[config.mk]
export PLATFORM = ihp-sg13g2
export DESIGN_NAME = pipeline_stage_rv
export DESIGN_NICKNAME = d
export VERILOG_FILES = /design/src/rtl/pipeline_stage_rv.sv
export SDC_FILE = /design/constraint.sdc
export NUM_CORES = 1
export LEC_CHECK = 0
export BUFFER_PORTS_ARGS = -buffer_cell sg13g2_buf_1
export CELL_PAD_IN_SITES_DETAIL_PLACEMENT = 1
export CELL_PAD_IN_SITES_GLOBAL_PLACEMENT = 2
export CORE_ASPECT_RATIO = 2
export CORE_MARGIN = 25
export CORE_UTILIZATION = 25
export DETAILED_ROUTE_END_ITERATION = 10
export PLACE_DENSITY_LB_ADDON = 0.1
export SYNTH_ARGS = -nofsm -noshare
export SYNTH_HDL_FRONTEND = slang
export SYNTH_SLANG_ARGS = --single-unit
[constraint.sdc]
create_clock -name CLK -period 1.31 [get_ports CLK]
set_input_delay 0.131 -clock CLK [delete_from_list [all_inputs] [get_ports CLK]]
set_output_delay 0.131 -clock CLK [all_outputs]
set_load 0.01 [all_outputs]
[src/rtl/pipeline_stage_rv.sv]
// Generic valid/ready pipeline stage with a 2-entry skid buffer, flush and global freeze (Busy).
// Optional occupancy statistics ports are enabled with `define PIPELINE_STAGE_STATS_EN.
module pipeline_stage_rv #(
  parameter int               DATA_W    = 32,
  parameter logic [DATA_W-1:0] RESET_VAL = '0,
  parameter bit               FLUSH_CLR = 1'b1
) (
  input  logic              CLK,
  input  logic              RESET,
  input  logic              Busy,
  input  logic              Flush,
  input  logic              in_valid,
  output logic              in_ready,
  input  logic [DATA_W-1:0] in_data,
  output logic              out_valid,
  input  logic              out_ready,
`ifdef PIPELINE_STAGE_STATS_EN
  output logic [DATA_W-1:0] out_data,
  output logic [31:0]       stall_cnt,
  output logic [15:0]       flush_cnt
`else
  output logic [DATA_W-1:0] out_data
`endif
);

  typedef enum logic [1:0] {
    EMPTY = 2'd0,
    ONE   = 2'd1,
    TWO   = 2'd2
  } occ_e;

  occ_e              state_q, state_d;
  logic [DATA_W-1:0] main_d_q, main_d_d;
  logic [DATA_W-1:0] skid_d_q, skid_d_d;
  logic              main_v, skid_v;
  logic              acc, drn;

  assign main_v = (state_q != EMPTY);
  assign skid_v = (state_q == TWO);

  // in_ready comes only from registered state and RESET, so back-pressure never chains combinationally.
  assign in_ready  = ~skid_v & ~RESET;
  assign out_valid = main_v & ~RESET;
  assign out_data  = RESET ? RESET_VAL : main_d_q;

  assign acc = in_valid & in_ready & ~Busy & ~Flush;
  assign drn = main_v & out_ready & ~Busy;

  always_comb begin
    state_d  = state_q;
    main_d_d = main_d_q;
    skid_d_d = skid_d_q;
    if (Flush) begin
      state_d = EMPTY;
      if (FLUSH_CLR) begin
        main_d_d = RESET_VAL;
        skid_d_d = RESET_VAL;
      end
    end else begin
      case (state_q)
        EMPTY: begin
          if (acc) begin
            state_d  = ONE;
            main_d_d = in_data;
          end
        end
        ONE: begin
          if (acc && drn) begin
            main_d_d = in_data;
          end else if (acc) begin
            state_d  = TWO;
            skid_d_d = in_data;
          end else if (drn) begin
            state_d = EMPTY;
          end
        end
        TWO: begin
          if (drn) begin
            state_d  = ONE;
            main_d_d = skid_d_q;
          end
        end
        default: state_d = EMPTY;
      endcase
    end
  end

  always_ff @(posedge CLK) begin
    if (RESET) begin
      state_q  <= EMPTY;
      main_d_q <= RESET_VAL;
      skid_d_q <= RESET_VAL;
    end else begin
      state_q  <= state_d;
      main_d_q <= main_d_d;
      skid_d_q <= skid_d_d;
    end
  end

`ifdef PIPELINE_STAGE_STATS_EN
  logic [31:0] stall_cnt_q;
  logic [15:0] flush_cnt_q;

  // Stall count saturates; flush count wraps. Both are frozen while Busy.
  always_ff @(posedge CLK) begin
    if (RESET) begin
      stall_cnt_q <= '0;
      flush_cnt_q <= '0;
    end else if (!Busy) begin
      if (main_v && !out_ready && !(&stall_cnt_q)) stall_cnt_q <= stall_cnt_q + 32'd1;
      if (Flush && main_v)                         flush_cnt_q <= flush_cnt_q + 16'd1;
    end
  end

  assign stall_cnt = stall_cnt_q;
  assign flush_cnt = flush_cnt_q;
`endif

endmodule
## Word-level counts from Yosys, hierarchy flattened

Index checks and enable logic that the tools add are counted.

| storage, ports and cells | value |
|---|---|
| register bits after elaboration | 66 |
| bits of input ports | 38 |
| output and inout bits | 34 |
| logic and storage cells | 41 |

| operators by class | value |
|---|---|
| eq/ne operators | 7 |
| muxes and demuxes | 11 |
| bitwise operators | 12 |
| reduce and logical (&&, ||, !) cells | 8 |

Operator list:

| kind | count |
|---|---|
| 32-bit two-way mux | 4 |
| 32-bit one-hot mux with 3 select lines | 1 |
| 2-bit two-way mux | 5 |
| 4-bit AND reduction | 2 |
| 1-bit AND | 7 |
| 2-bit != test (second input constant) | 3 |
| 2-bit one-hot mux with 3 select lines | 1 |
| 1-bit NOT | 5 |
| 3-bit != test (second input constant) | 1 |
| 3-bit AND reduction | 1 |
| 3-bit nonzero test | 1 |
| 2-bit by 1-bit equality test with 1-bit output (second input constant) | 1 |
| 2-bit equality test (second input constant) | 1 |
| 2-bit logical NOT | 1 |
| 2-bit by 1-bit != test with 1-bit output (second input constant) | 1 |
| 2-bit nonzero test | 1 |
| 2-bit OR reduction | 1 |
| 1-bit logical AND | 1 |

## Longest topological paths before layout

Gate-level depths: netlist of the first run.

| depth | value |
|---|---|
| word-level depth | 9 |
| depth in mapped cells | 8 |
| depth with buffers taken out | 4 |

## Worst setup path after synthesis of the first run

No wires, ideal clock.

| timing | value |
|---|---|
| path kind | input port to flip-flop |
| start | input RESET |
| end | register skid_d_q[10] |
| setup time | 0.122 ns |
| arrival | 1.106 ns |
| required time | 1.188 ns |
| slack | 0.082 ns |
| stages on the path | 8 |
| buffers on the path | 4 |
| cells stage by stage | buf_4 -> or2_1 -> buf_4 -> nor4_2 -> and2_1 -> buf_8 -> buf_8 -> mux2_1 |

| on the way | value |
|---|---|
| cells in the longest elaborated chain, start to end | 8 |
| elaborated cells between the ends (all ways) | 9 |
| classes of those cells | bitwise: 6; reduce/logical: 3 |

Ends and longest elaborated chain:

| what | line | source |
|---|---|---|
| start: declaration | 9 | `input logic RESET,` |
| 1-bit NOT | 42 | `assign in_ready = ~skid_v & ~RESET;` |
| 1-bit AND | 42 |  |
| 1-bit AND (3 in series) | 46 | `assign acc = in_valid & in_ready & ~Busy & ~Flush;` |
| 1-bit logical AND | 68 | `if (acc && drn) begin` |
| 1-bit NOT (no source line) | -- |  |
| 3-bit AND reduction (no source line) | -- |  |
| end signal: assignment | 96 | `skid_d_q <= skid_d_d;` |
| end: declaration | 34 | `logic [DATA_W-1:0] skid_d_q, skid_d_d;` |

Parallel ways exist; a longest one is shown, timed or not.
A chain may end at the register's enable or synchronous reset.

## Final worst setup path of the first run

| timing | value |
|---|---|
| start | register state_q[1] |
| end | output in_ready |

| on the way | value |
|---|---|
| cells in the longest elaborated chain, start to end | 3 |

Ends and longest elaborated chain:

| what | line | source |
|---|---|---|
| start: declaration | 32 | `occ_e state_q, state_d;` |
| start signal: assignment | 94 | `state_q <= state_d;` |
| 2-bit equality test | 39 | `assign skid_v = (state_q == TWO);` |
| 1-bit NOT | 42 |  |
| 1-bit AND | 42 |  |
| end: declaration | 13 | `output logic in_ready,` |

Every way passes these cells.

==> results.py, run 1 <==
metrics = {
    "critical_path": {
        "worstPathRequired_ns": 1.18,
        "cp_num_buf_inv": 3,
        "worstSetupPathType": "reg -> out",
        "end_kind": "primary output",
        "cp_top_family": "buffers and inverters",
        "path_max_fanout": 8,
        "cp-start-kind": "flip-flop",
        "crit_arrival_ns": 1.09,
        "path_cells": "nor2b_1 -> buf_2 -> buf_4 -> nor2_1 -> buf_1",
        "cp_slowest_stage_delay_ns": 0.22,
        "r2r-start": "state_q[1]$_SDFFE_PP0P_",
        "crit_slowest_cell": "dfrbpq_1",
        "reg2reg_depth": 6,
        "r2r-end": "main_d_q[3]$_SDFFE_PP0P_",
        "r2r_slack_ns": 0.17,
    },
    "die": {
        "pin_count": 72,
        "die_x_um": 163,
        "die-area_um2": 44900,
        "core_area_um2": 25000,
        "die_h_um": 276,
        "rows": 59,
        "initial_core_util": 0.255,
        "nWellTaps": 0,
    },
    "place": {
        "port_buffers": 71,
        "dpl.hpwl_mm": 13.3,
        "place_congestion": 0.504,
        "dp_slack_ns": 0.0395,
    },
    "sta": {
        "fin_crit_ns": 1.22,
        "finalSetupViolations": 0,
        "drv_fanout": 1,
        "tns_ns": 0,
        "timing.hold.ws_ns": 0.0315,
        "tightest_slew_ns": 0.214,
        "final_max_slew_viol_count": 0,
        "skew_ns": 0.00610,
        "maxSlewHeadroom": 0.915,
        "rsz0062_at_grt": "false",
        "setup_ws_ns": 0.0890,
        "post-route-period-util": 0.932,
        "hold_viol": 0,
        "fmax_mhz": 819,
    },
    "global_route": {
        "grt.overflow.total": 0,
        "antenna_found_initial": 0,
        "grt_use_total": 0.0507,
        "metal3_usage": 0.0744,
        "grt.metal4_usage": 0,
        "first_global_vias": 3445,
        "busiest_layer": "Metal2",
        "metal2_usage": 0.134,
        "grt_max_degree": 17,
        "grt_pass1_wl_mm": 24.4,
    },
    "synth": {
        "seq_area_frac_synth": 0.507,
        "postSynthAreaPerCell_um2": 16.1,
        "ys_ff_latch": 66,
        "yosysTopAreaCell": "dfrbpq_1",
        "synthFlopType": "dfrbpq_1",
        "synth_cells": 397,
        "synthTopCellsByCount": "66 x a21oi_1, 66 x dfrbpq_1, 42 x o21ai_1",
        "synthesis.area_um2": 6380,
        "yosys_warnings": 1,
        "ys_top_cells_by_area": "dfrbpq_1 51%, a21oi_1 9.4%, mux2_1 7.1%",
        "synth_top_cell_area_share": 0.507,
        "synth_cell_types": 20,
    },
    "detailed_routing": {
        "drc": 0,
        "drt_iter0_drc": 117,
        "ant_nets": 0,
        "wl_metal2_mm": 9.47,
        "dr.pass1.iters": 4,
        "vias": 3168,
        "vias_per_cell": 5.33,
        "wl_metal3_mm": 6.76,
        "routed-wl-metal4_um": 86,
        "drt-wirelength-per-cell_um": 27.5,
        "finalWirelength_mm": 16.3,
    },
    "layout": {
        "antenna_cells": 0,
        "seqCellArea_um2": 3230,
        "final_core_util": 0.336,
        "syn_to_final_growth_pct": 32.2,
        "drive_above_1_share": 0.0673,
        "fill_cells": 1834,
        "final_nets": 620,
        "multi_input_area_um2": 2590,
    },
    "cts": {
        "cts.path.max_buffers": 2,
        "h-tree-depth": 4,
        "cts_num_sinks": 66,
        "cts_tree": "built",
        "cts_buffers": 17,
        "cts_root_buf": "buf_8",
        "cts_setup_buffers": 0,
        "clk_pin_slew_ns": 0.03,
        "cts-hold-fix-buffers": 0,
        "insertion_delay_ns": 0.30,
    },
    "outcome": {
        "status": "complete, but fails checks",
        "failed_checks": "fanout limit",
    },
    "min_path": {
        "hold_depth": 3,
        "holdPathEnd": "skid_d_q[31]$_SDFFE_PP0P_",
        "worstHoldStart": "in_data[31]",
        "worstHoldPathType": "in -> reg",
    },
    "pwr": {
        "fin_total_pwr_uw": 5670,
        "vdd_drop_max_uv": 4900,
        "p_leak_uw": 1.03,
        "pwr_density_cell_nw_per_um2": 673,
    },
    "job": {
        "max-cap-violations": 0,
    },
}
## report_power, final
part / internal [µW] / total (µW) / switching, µW
logic: 85.8 / 251 / 165
registers: 2760 / 2760 / 7.42
clock network: 1860 / 2660 / 800
## placed cells by master (no fill, tap or decap)
cell type and count:
tiehi 66, dfrbpq_1 66, nand2_1 7, buf_4 3, nor2b_1 35, and2_1 3, buf_8 4, or3_1 2
mux2_1 25, o21ai_1 42, nand3b_1 1, or2_1 1, a21oi_1 66, nor4_2 1, nand2b_1 4, buf_2 16
buf_1 119, a22oi_1 32, buf_16 16, nand4_1 7, nor2_1 32, inv_1 46
## per-layer routing
layer,up-vias,part of all wire
Metal1,1732,-
Metal2,1415,0.58
Metal3,21,0.41
Metal4,0,0.0053
Metal5,-,0
## worst register-to-register path: cells and delay by family, from the launching register on
| kind | cells | stage delay (ns) |
|---|---|---|
| DFF | 1 | 0.21 |
| AOI/OAI and AO/OA | 2 | 0.24 |
| and+or+nand+nor | 2 | 0.29 |
| buffers and inverters | 2 | 0.27 |
## flip-flops by register name (all words and copies together), names as in the netlist
signal / cells
state_q: 2
skid_d_q: 32
main_d_q: 32
## how the worst max path moves through the flow
stage,from,end,slack (ns),depth (start not counted)
global placement,in_valid,main_d_q[3]$_SDFFE_PP0P_,0.05,7
global route,state_q[1]$_SDFFE_PP0P_,in_ready,0.009,5
floorplan,RESET,skid_d_q[10]$_SDFFE_PP0P_,0.08,8
CTS,state_q[1]$_SDFFE_PP0P_,in_ready,0.05,5
detailed placement,in_valid,main_d_q[3]$_SDFFE_PP0P_,0.04,7
finish,state_q[1]$_SDFFE_PP0P_,in_ready,0.09,5
## cell families (layout without fill, tap and decap cells)
| logic type | count (synthesis) | count (layout) | synth area share |
|---|---|---|---|
| multiplexers | 25 | 25 | 0.0712 |
| buffers and inverters | 72 | 204 | 0.0854 |
| flip-flops | 66 | 66 | 0.507 |
| AND/OR/NAND/NOR | 93 | 93 | 0.127 |
| other | 1 | 66 | 0.00114 |
| AO/OA/AOI/OAI | 140 | 140 | 0.208 |
## metrics by stage
stage	area (µm²)	instances
after floorplan	6850	462
after global placement	7590	563
after detailed placement	7590	563
after CTS	8420	594
after global routing	8430	594
final	8430	594
## what timing repair did
action | in CTS | in global routing
gates cloned | 0 | 0
setup endpoints to repair | 1 | 1
gates resized for setup | 1 | 1
## cell type report
type | count | area share
repair buffers | 141 | 0.133
multi-input cells | 258 | 0.307
clock inverters | 14 | 0.00904
inverters | 32 | 0.0207
clock buffers | 17 | 0.0889
tie cells | 66 | 0.0568
flip-flops and latches | 66 | 0.384
Power figures use the tool's default switching activity.
==> run 2, diff against run 1 <==
Settings changed: CORE_MARGIN 25 to 22.
==> results.py, run 2 (synthesized netlist as in run 1, its figures left out) <==
metrics = {
    "outcome": {
        "status": "complete, but fails checks",
        "failed_checks": "fanout limit",
    },
    "cts": {
        "cts_buffers": 17,
        "cts_num_sinks": 66,
        "clk_pin_slew_ns": 0.03,
        "h-tree-depth": 4,
        "cts_tree": "built",
        "cts_root_buf": "buf_8",
        "insertion_delay_ns": 0.30,
        "cts-hold-fix-buffers": 0,
        "cts.path.max_buffers": 2,
    },
    "critical_path": {
        "crit_arrival_ns": 1.40,
        "r2r-start": "state_q[1]$_SDFFE_PP0P_",
        "worstSetupPathType": "reg -> reg",
        "reg2reg_depth": 6,
        "crit_slowest_cell": "o21ai_1",
        "cp-start-kind": "flip-flop",
        "worstPathRequired_ns": 1.48,
        "r2r_slack_ns": 0.08,
        "end_kind": "flip-flop",
        "cp_num_buf_inv": 3,
        "cp_common_cell": "buf_1",
        "path_cells": "buf_1 -> and2_1 -> o21ai_1 -> buf_4 -> buf_1 -> a22oi_1",
        "cp_top_family": "buffers and inverters",
        "path_max_fanout": 8,
        "cp_slowest_stage_delay_ns": 0.30,
        "r2r-end": "main_d_q[9]$_SDFFE_PP0P_",
    },
    "sta": {
        "finalSetupViolations": 0,
        "skew_ns": 0.00471,
        "maxSlewHeadroom": 0.862,
        "rsz0062_at_grt": "false",
        "tightest_slew_ns": 0.345,
        "fin_crit_ns": 1.23,
        "drv_fanout": 1,
        "tns_ns": 0,
        "hold_viol": 0,
        "final_max_slew_viol_count": 0,
        "post-route-period-util": 0.940,
        "fmax_mhz": 812,
    },
    "pwr": {
        "pwr_density_cell_nw_per_um2": 678,
        "p_leak_uw": 1.03,
        "switching_power_uw": 971,
        "p_comb_frac": 0.043,
        "switching_share": 0.171,
        "vdd_drop_max_uv": 16200,
        "pwr-share-clk": 0.469,
        "intPower_uw": 4690,
        "seqPwrFrac": 0.488,
    },
    "global_route": {
        "grt_use_total": 0.0555,
        "antenna_found_initial": 0,
        "first_global_vias": 3520,
        "grt.overflow.total": 0,
        "grt_pass1_wl_mm": 25.0,
        "grt_max_degree": 17,
    },
    "layout": {
        "final_nets": 614,
        "final_area_um2": 8350,
        "final_common_cell": "buf_1",
        "mostFrequentLayoutCells": "114 x buf_1, 66 x a21oi_1, 66 x dfrbpq_1, 66 x tiehi, 46 x inv_1",
        "fill_cells": 1870,
        "multi_input_area_um2": 2590,
        "antenna_cells": 0,
        "syn_to_final_growth_pct": 31.0,
        "drive_above_1_share": 0.0663,
        "reg.largest.list": "main_d_q x32, skid_d_q x32, state_q x2",
        "seqCellArea_um2": 3230,
    },
    "place": {
        "dpl.hpwl_mm": 13.2,
        "port_buffers": 71,
        "place_congestion": 0.518,
        "placed_cell_area_um2": 7510,
    },
    "min_path": {
        "worstHoldStart": "in_data[18]",
        "hold_depth": 3,
        "worstHoldPathType": "in -> reg",
        "holdPathEnd": "skid_d_q[18]$_SDFFE_PP0P_",
    },
    "detailed_routing": {
        "vias": 3135,
        "drc": 0,
        "finalWirelength_mm": 16.4,
        "drt-wirelength-per-cell_um": 27.9,
        "ant_nets": 0,
        "drt_iter0_drc": 105,
        "dr.pass1.iters": 4,
        "vias_per_cell": 5.33,
    },
    "job": {
        "max-cap-violations": 0,
    },
    "die": {
        "pin_count": 72,
        "nWellTaps": 0,
        "die_h_um": 270,
        "initial_core_util": 0.253,
        "core_area_um2": 25200,
        "die_x_um": 157,
        "rows": 59,
        "die-area_um2": 42300,
    },
}
==> run 2: cell count changes in the layout (fill, tap and decap cells not counted) <==
cell and change:
buf_4 +3, buf_8 -3, buf_2 -1, buf_1 -5
==> run 2: per-stage QoR <==
stage	util	worst slack, ns	instances	power [µW]	hold WS [ns]
final	0.332	0.0792	588	5670	0.0274
after global routing	0.332	0.00950	588	5850	0.0158
after CTS	0.332	0.0204	587	5730	0.0113
after detailed placement	0.299	0.0285	556	3030	0.286
after global placement	0.299	0.0312	556	3030	0.284
after floorplan	-	0.0822	462	2920	0.236
==> run 2: area by class of cell <==
cell class | instances | area share
Clock buffer | 17 | 0.0897
Clock inverter | 14 | 0.00912
Inverter | 32 | 0.0209
Multi-Input combinational cell | 258 | 0.310
Sequential cell | 66 | 0.387
Tie cell | 66 | 0.0573
Timing Repair Buffer | 135 | 0.126
==> run 2: routing by layer <==
metal | wire (µm) | share of wire | track usage | vias to the layer above
Metal4 | 33 | 0.0020 | 0 | 0
Metal2 | 9650 | 0.59 | 0.148 | 1413
Metal3 | 6750 | 0.41 | 0.0809 | 6
Metal1 | - | - | - | 1716
Metal5 | 0 | 0 | 0 | -
==> run 2: worst max path at each step <==
stage                                  startpoint                        end  slack (ns)  cells after the start
after floorplan                             RESET  skid_d_q[10]$_SDFFE_PP0P_        0.08                      8
final                     state_q[1]$_SDFFE_PP0P_   main_d_q[9]$_SDFFE_PP0P_        0.08                      6
after global placement                   in_valid  main_d_q[19]$_SDFFE_PP0P_        0.03                      7
after global routing      state_q[1]$_SDFFE_PP0P_  main_d_q[31]$_SDFFE_PP0P_        0.01                      7
after CTS                 state_q[1]$_SDFFE_PP0P_                   in_ready        0.02                      6
after detailed placement                 in_valid  main_d_q[21]$_SDFFE_PP0P_        0.03                      7
==> run 2: worst register-to-register path, stage by stage (launching register included) <==
cell and delay [ns]:
dfrbpq_1 0.17, buf_1 0.11, and2_1 0.10, o21ai_1 0.30, buf_4 0.23, buf_1 0.13, a22oi_1 0.07
==> run 2: power by group through the flow <==
stage          Sequential, µW  Combinational [µW]  Clock (µW)
6_report                 2760                 243        2660
5_1_grt                  2760                 279        2810
4_1_cts                  2760                 246        2720
2_1_floorplan            2790                 135           0
3_5_place_dp             2790                 245           0
3_3_place_gp             2790                 244           0
==> run 2: repair_timing <==
| action | CTS | global route |
|---|---|---|
| setup endpoints to repair | 1 | 1 |
| pin swaps | 0 | 0 |
| gates resized for setup | 1 | 1 |
| setup buffers | 0 | 1 |
==> run 3, diff against run 2 <==
==> constraint.sdc (replaced) <==
create_clock -name CLK -period 1.31 [get_ports CLK]
set_input_delay 0.0655 -clock CLK [delete_from_list [all_inputs] [get_ports CLK]]
set_output_delay 0.0655 -clock CLK [all_outputs]
set_load 0.01 [all_outputs]
==> results.py, run 3 (synthesized netlist as in run 1, its figures left out) <==
metrics = {
    "die": {
        "rows": 59,
        "pin_count": 72,
        "core_area_um2": 25200,
        "die_x_um": 157,
        "nWellTaps": 0,
        "die-area_um2": 42300,
        "initial_core_util": 0.253,
        "die_h_um": 270,
    },
    "detailed_routing": {
        "vias": 3225,
        "dr.pass1.iters": 4,
        "finalWirelength_mm": 16.2,
        "wl_metal3_mm": 6.77,
        "routed-wl-metal4_um": 76,
        "wl_metal2_mm": 9.34,
        "vias_per_cell": 5.23,
        "drt-wirelength-per-cell_um": 26.2,
        "drt_iter0_drc": 88,
        "ant_nets": 0,
        "drc": 0,
    },
    "job": {
        "max-cap-violations": 0,
    },
    "cts": {
        "cts_tree": "built",
        "cts_setup_buffers": 0,
        "clk_pin_slew_ns": 0.03,
        "cts_root_buf": "buf_8",
        "cts_buffers": 17,
        "insertion_delay_ns": 0.29,
        "cts.path.max_buffers": 2,
        "h-tree-depth": 4,
        "cts_num_sinks": 66,
    },
    "layout": {
        "antenna_cells": 0,
        "final_common_cell": "buf_1",
        "seqCellArea_um2": 3230,
        "reg.largest.list": "main_d_q x32, skid_d_q x32, state_q x2",
        "drive_above_1_share": 0.0632,
        "syn_to_final_growth_pct": 38.9,
        "mostFrequentLayoutCells": "113 x buf_1, 66 x a21oi_1, 66 x dfrbpq_1, 66 x tiehi, 46 x inv_1",
        "multi_input_area_um2": 2590,
        "final_nets": 643,
        "fill_cells": 1831,
    },
    "critical_path": {
        "end_kind": "primary output",
        "worstSetupPathType": "reg -> out",
        "cp-start-kind": "flip-flop",
        "reg2reg_depth": 5,
        "path_max_fanout": 8,
        "worstPathRequired_ns": 1.24,
        "crit_arrival_ns": 1.14,
    },
    "pwr": {
        "p_leak_uw": 1.02,
        "pwr_density_cell_nw_per_um2": 646,
        "vdd_drop_max_uv": 10300,
    },
    "place": {
        "dpl.hpwl_mm": 13.0,
        "port_buffers": 71,
        "place_congestion": 0.517,
        "dp_slack_ns": 0.105,
    },
    "sta": {
        "drv_fanout": 1,
        "tightest_slew_ns": 0.329,
        "skew_ns": 0.00530,
        "rsz0062_at_grt": "false",
        "finalSetupViolations": 0,
        "fin_crit_ns": 1.21,
        "post-route-period-util": 0.923,
        "hold_viol": 0,
        "final_max_slew_viol_count": 0,
        "maxSlewHeadroom": 0.869,
        "fmax_mhz": 827,
        "setup_ws_ns": 0.101,
        "tns_ns": 0,
    },
    "global_route": {
        "grt.overflow.total": 0,
        "antenna_found_initial": 0,
        "first_global_vias": 3630,
        "grt_use_total": 0.0546,
        "grt_pass1_wl_mm": 25.0,
        "grt_max_degree": 17,
    },
    "outcome": {
        "status": "complete, but fails checks",
        "failed_checks": "fanout limit",
    },
    "min_path": {
        "hold_depth": 2,
        "worstHoldPathType": "in -> reg",
    },
}
## run 3: cell types whose count changed in the layout (fill, tap and decap cells not counted)
| cell | change |
|---|---|
| dlygate4sd3_1 | +30 |
| buf_2 | -2 |
| buf_1 | -1 |
| buf_4 | +1 |
| buf_8 | +1 |
## run 3: power breakdown
group / internal (µW) / total (µW) / switching (µW)
combinational: 131 / 299 / 169
sequential: 2760 / 2770 / 7.80
clock: 1860 / 2660 / 800
total: 4740 / 5720 / 976
## run 3: stage by stage
step | cells | total power, µW | utilization | instance area (µm²) | hold slack, ns
floorplan | 462 | 2920 | - | 6850 | 0.170
global placement | 556 | 3040 | 0.299 | 7530 | 0.267
detailed placement | 556 | 3040 | 0.299 | 7530 | 0.270
CTS | 617 | 5780 | 0.352 | 8850 | 0.00210
global route | 617 | 5910 | 0.352 | 8860 | 0.0145
finish | 617 | 5720 | 0.352 | 8860 | 0.000903
## run 3: area by class of cell
| type | count | share of cell area |
|---|---|---|
| Multi-Input combinational cell | 258 | 0.293 |
| Timing Repair Buffer | 164 | 0.175 |
| Tie cell | 66 | 0.0541 |
| Clock inverter | 14 | 0.00860 |
| Sequential cell | 66 | 0.365 |
| Inverter | 32 | 0.0197 |
| Clock buffer | 17 | 0.0846 |
## run 3: critical path: stages, from the launching register on
cell and delay, ns:
dfrbpq_1 0.22, nor2b_1 0.15, buf_1 0.18, buf_4 0.17, nor2_1 0.04, buf_1 0.09
## run 3: worst paths after layout
kind	from	to	slack, ns
setup / recovery	state_q[1]$_SDFFE_PP0P_	in_ready	0.10
hold / removal	in_data[0]	skid_d_q[0]$_SDFFE_PP0P_	0.0009
hold reg to reg	skid_d_q[18]$_SDFFE_PP0P_	skid_d_q[18]$_SDFFE_PP0P_	0.29
setup reg to reg	state_q[1]$_SDFFE_PP0P_	skid_d_q[19]$_SDFFE_PP0P_	0.14
## run 3: layer usage
layer | part of all wire | track usage
Metal3 | 0.42 | 0.0812
Metal2 | 0.58 | 0.144
Metal5 | 0 | 0
Metal4 | 0.0047 | 0
## run 3: timing repair
| item | in CTS | in global routing |
|---|---|---|
| hold buffers | 30 | 0 |
| endpoints found under the hold margin | 30 | 0 |
| endpoints found under the setup margin | 0 | 2 |
| resized for setup | 0 | 2 |
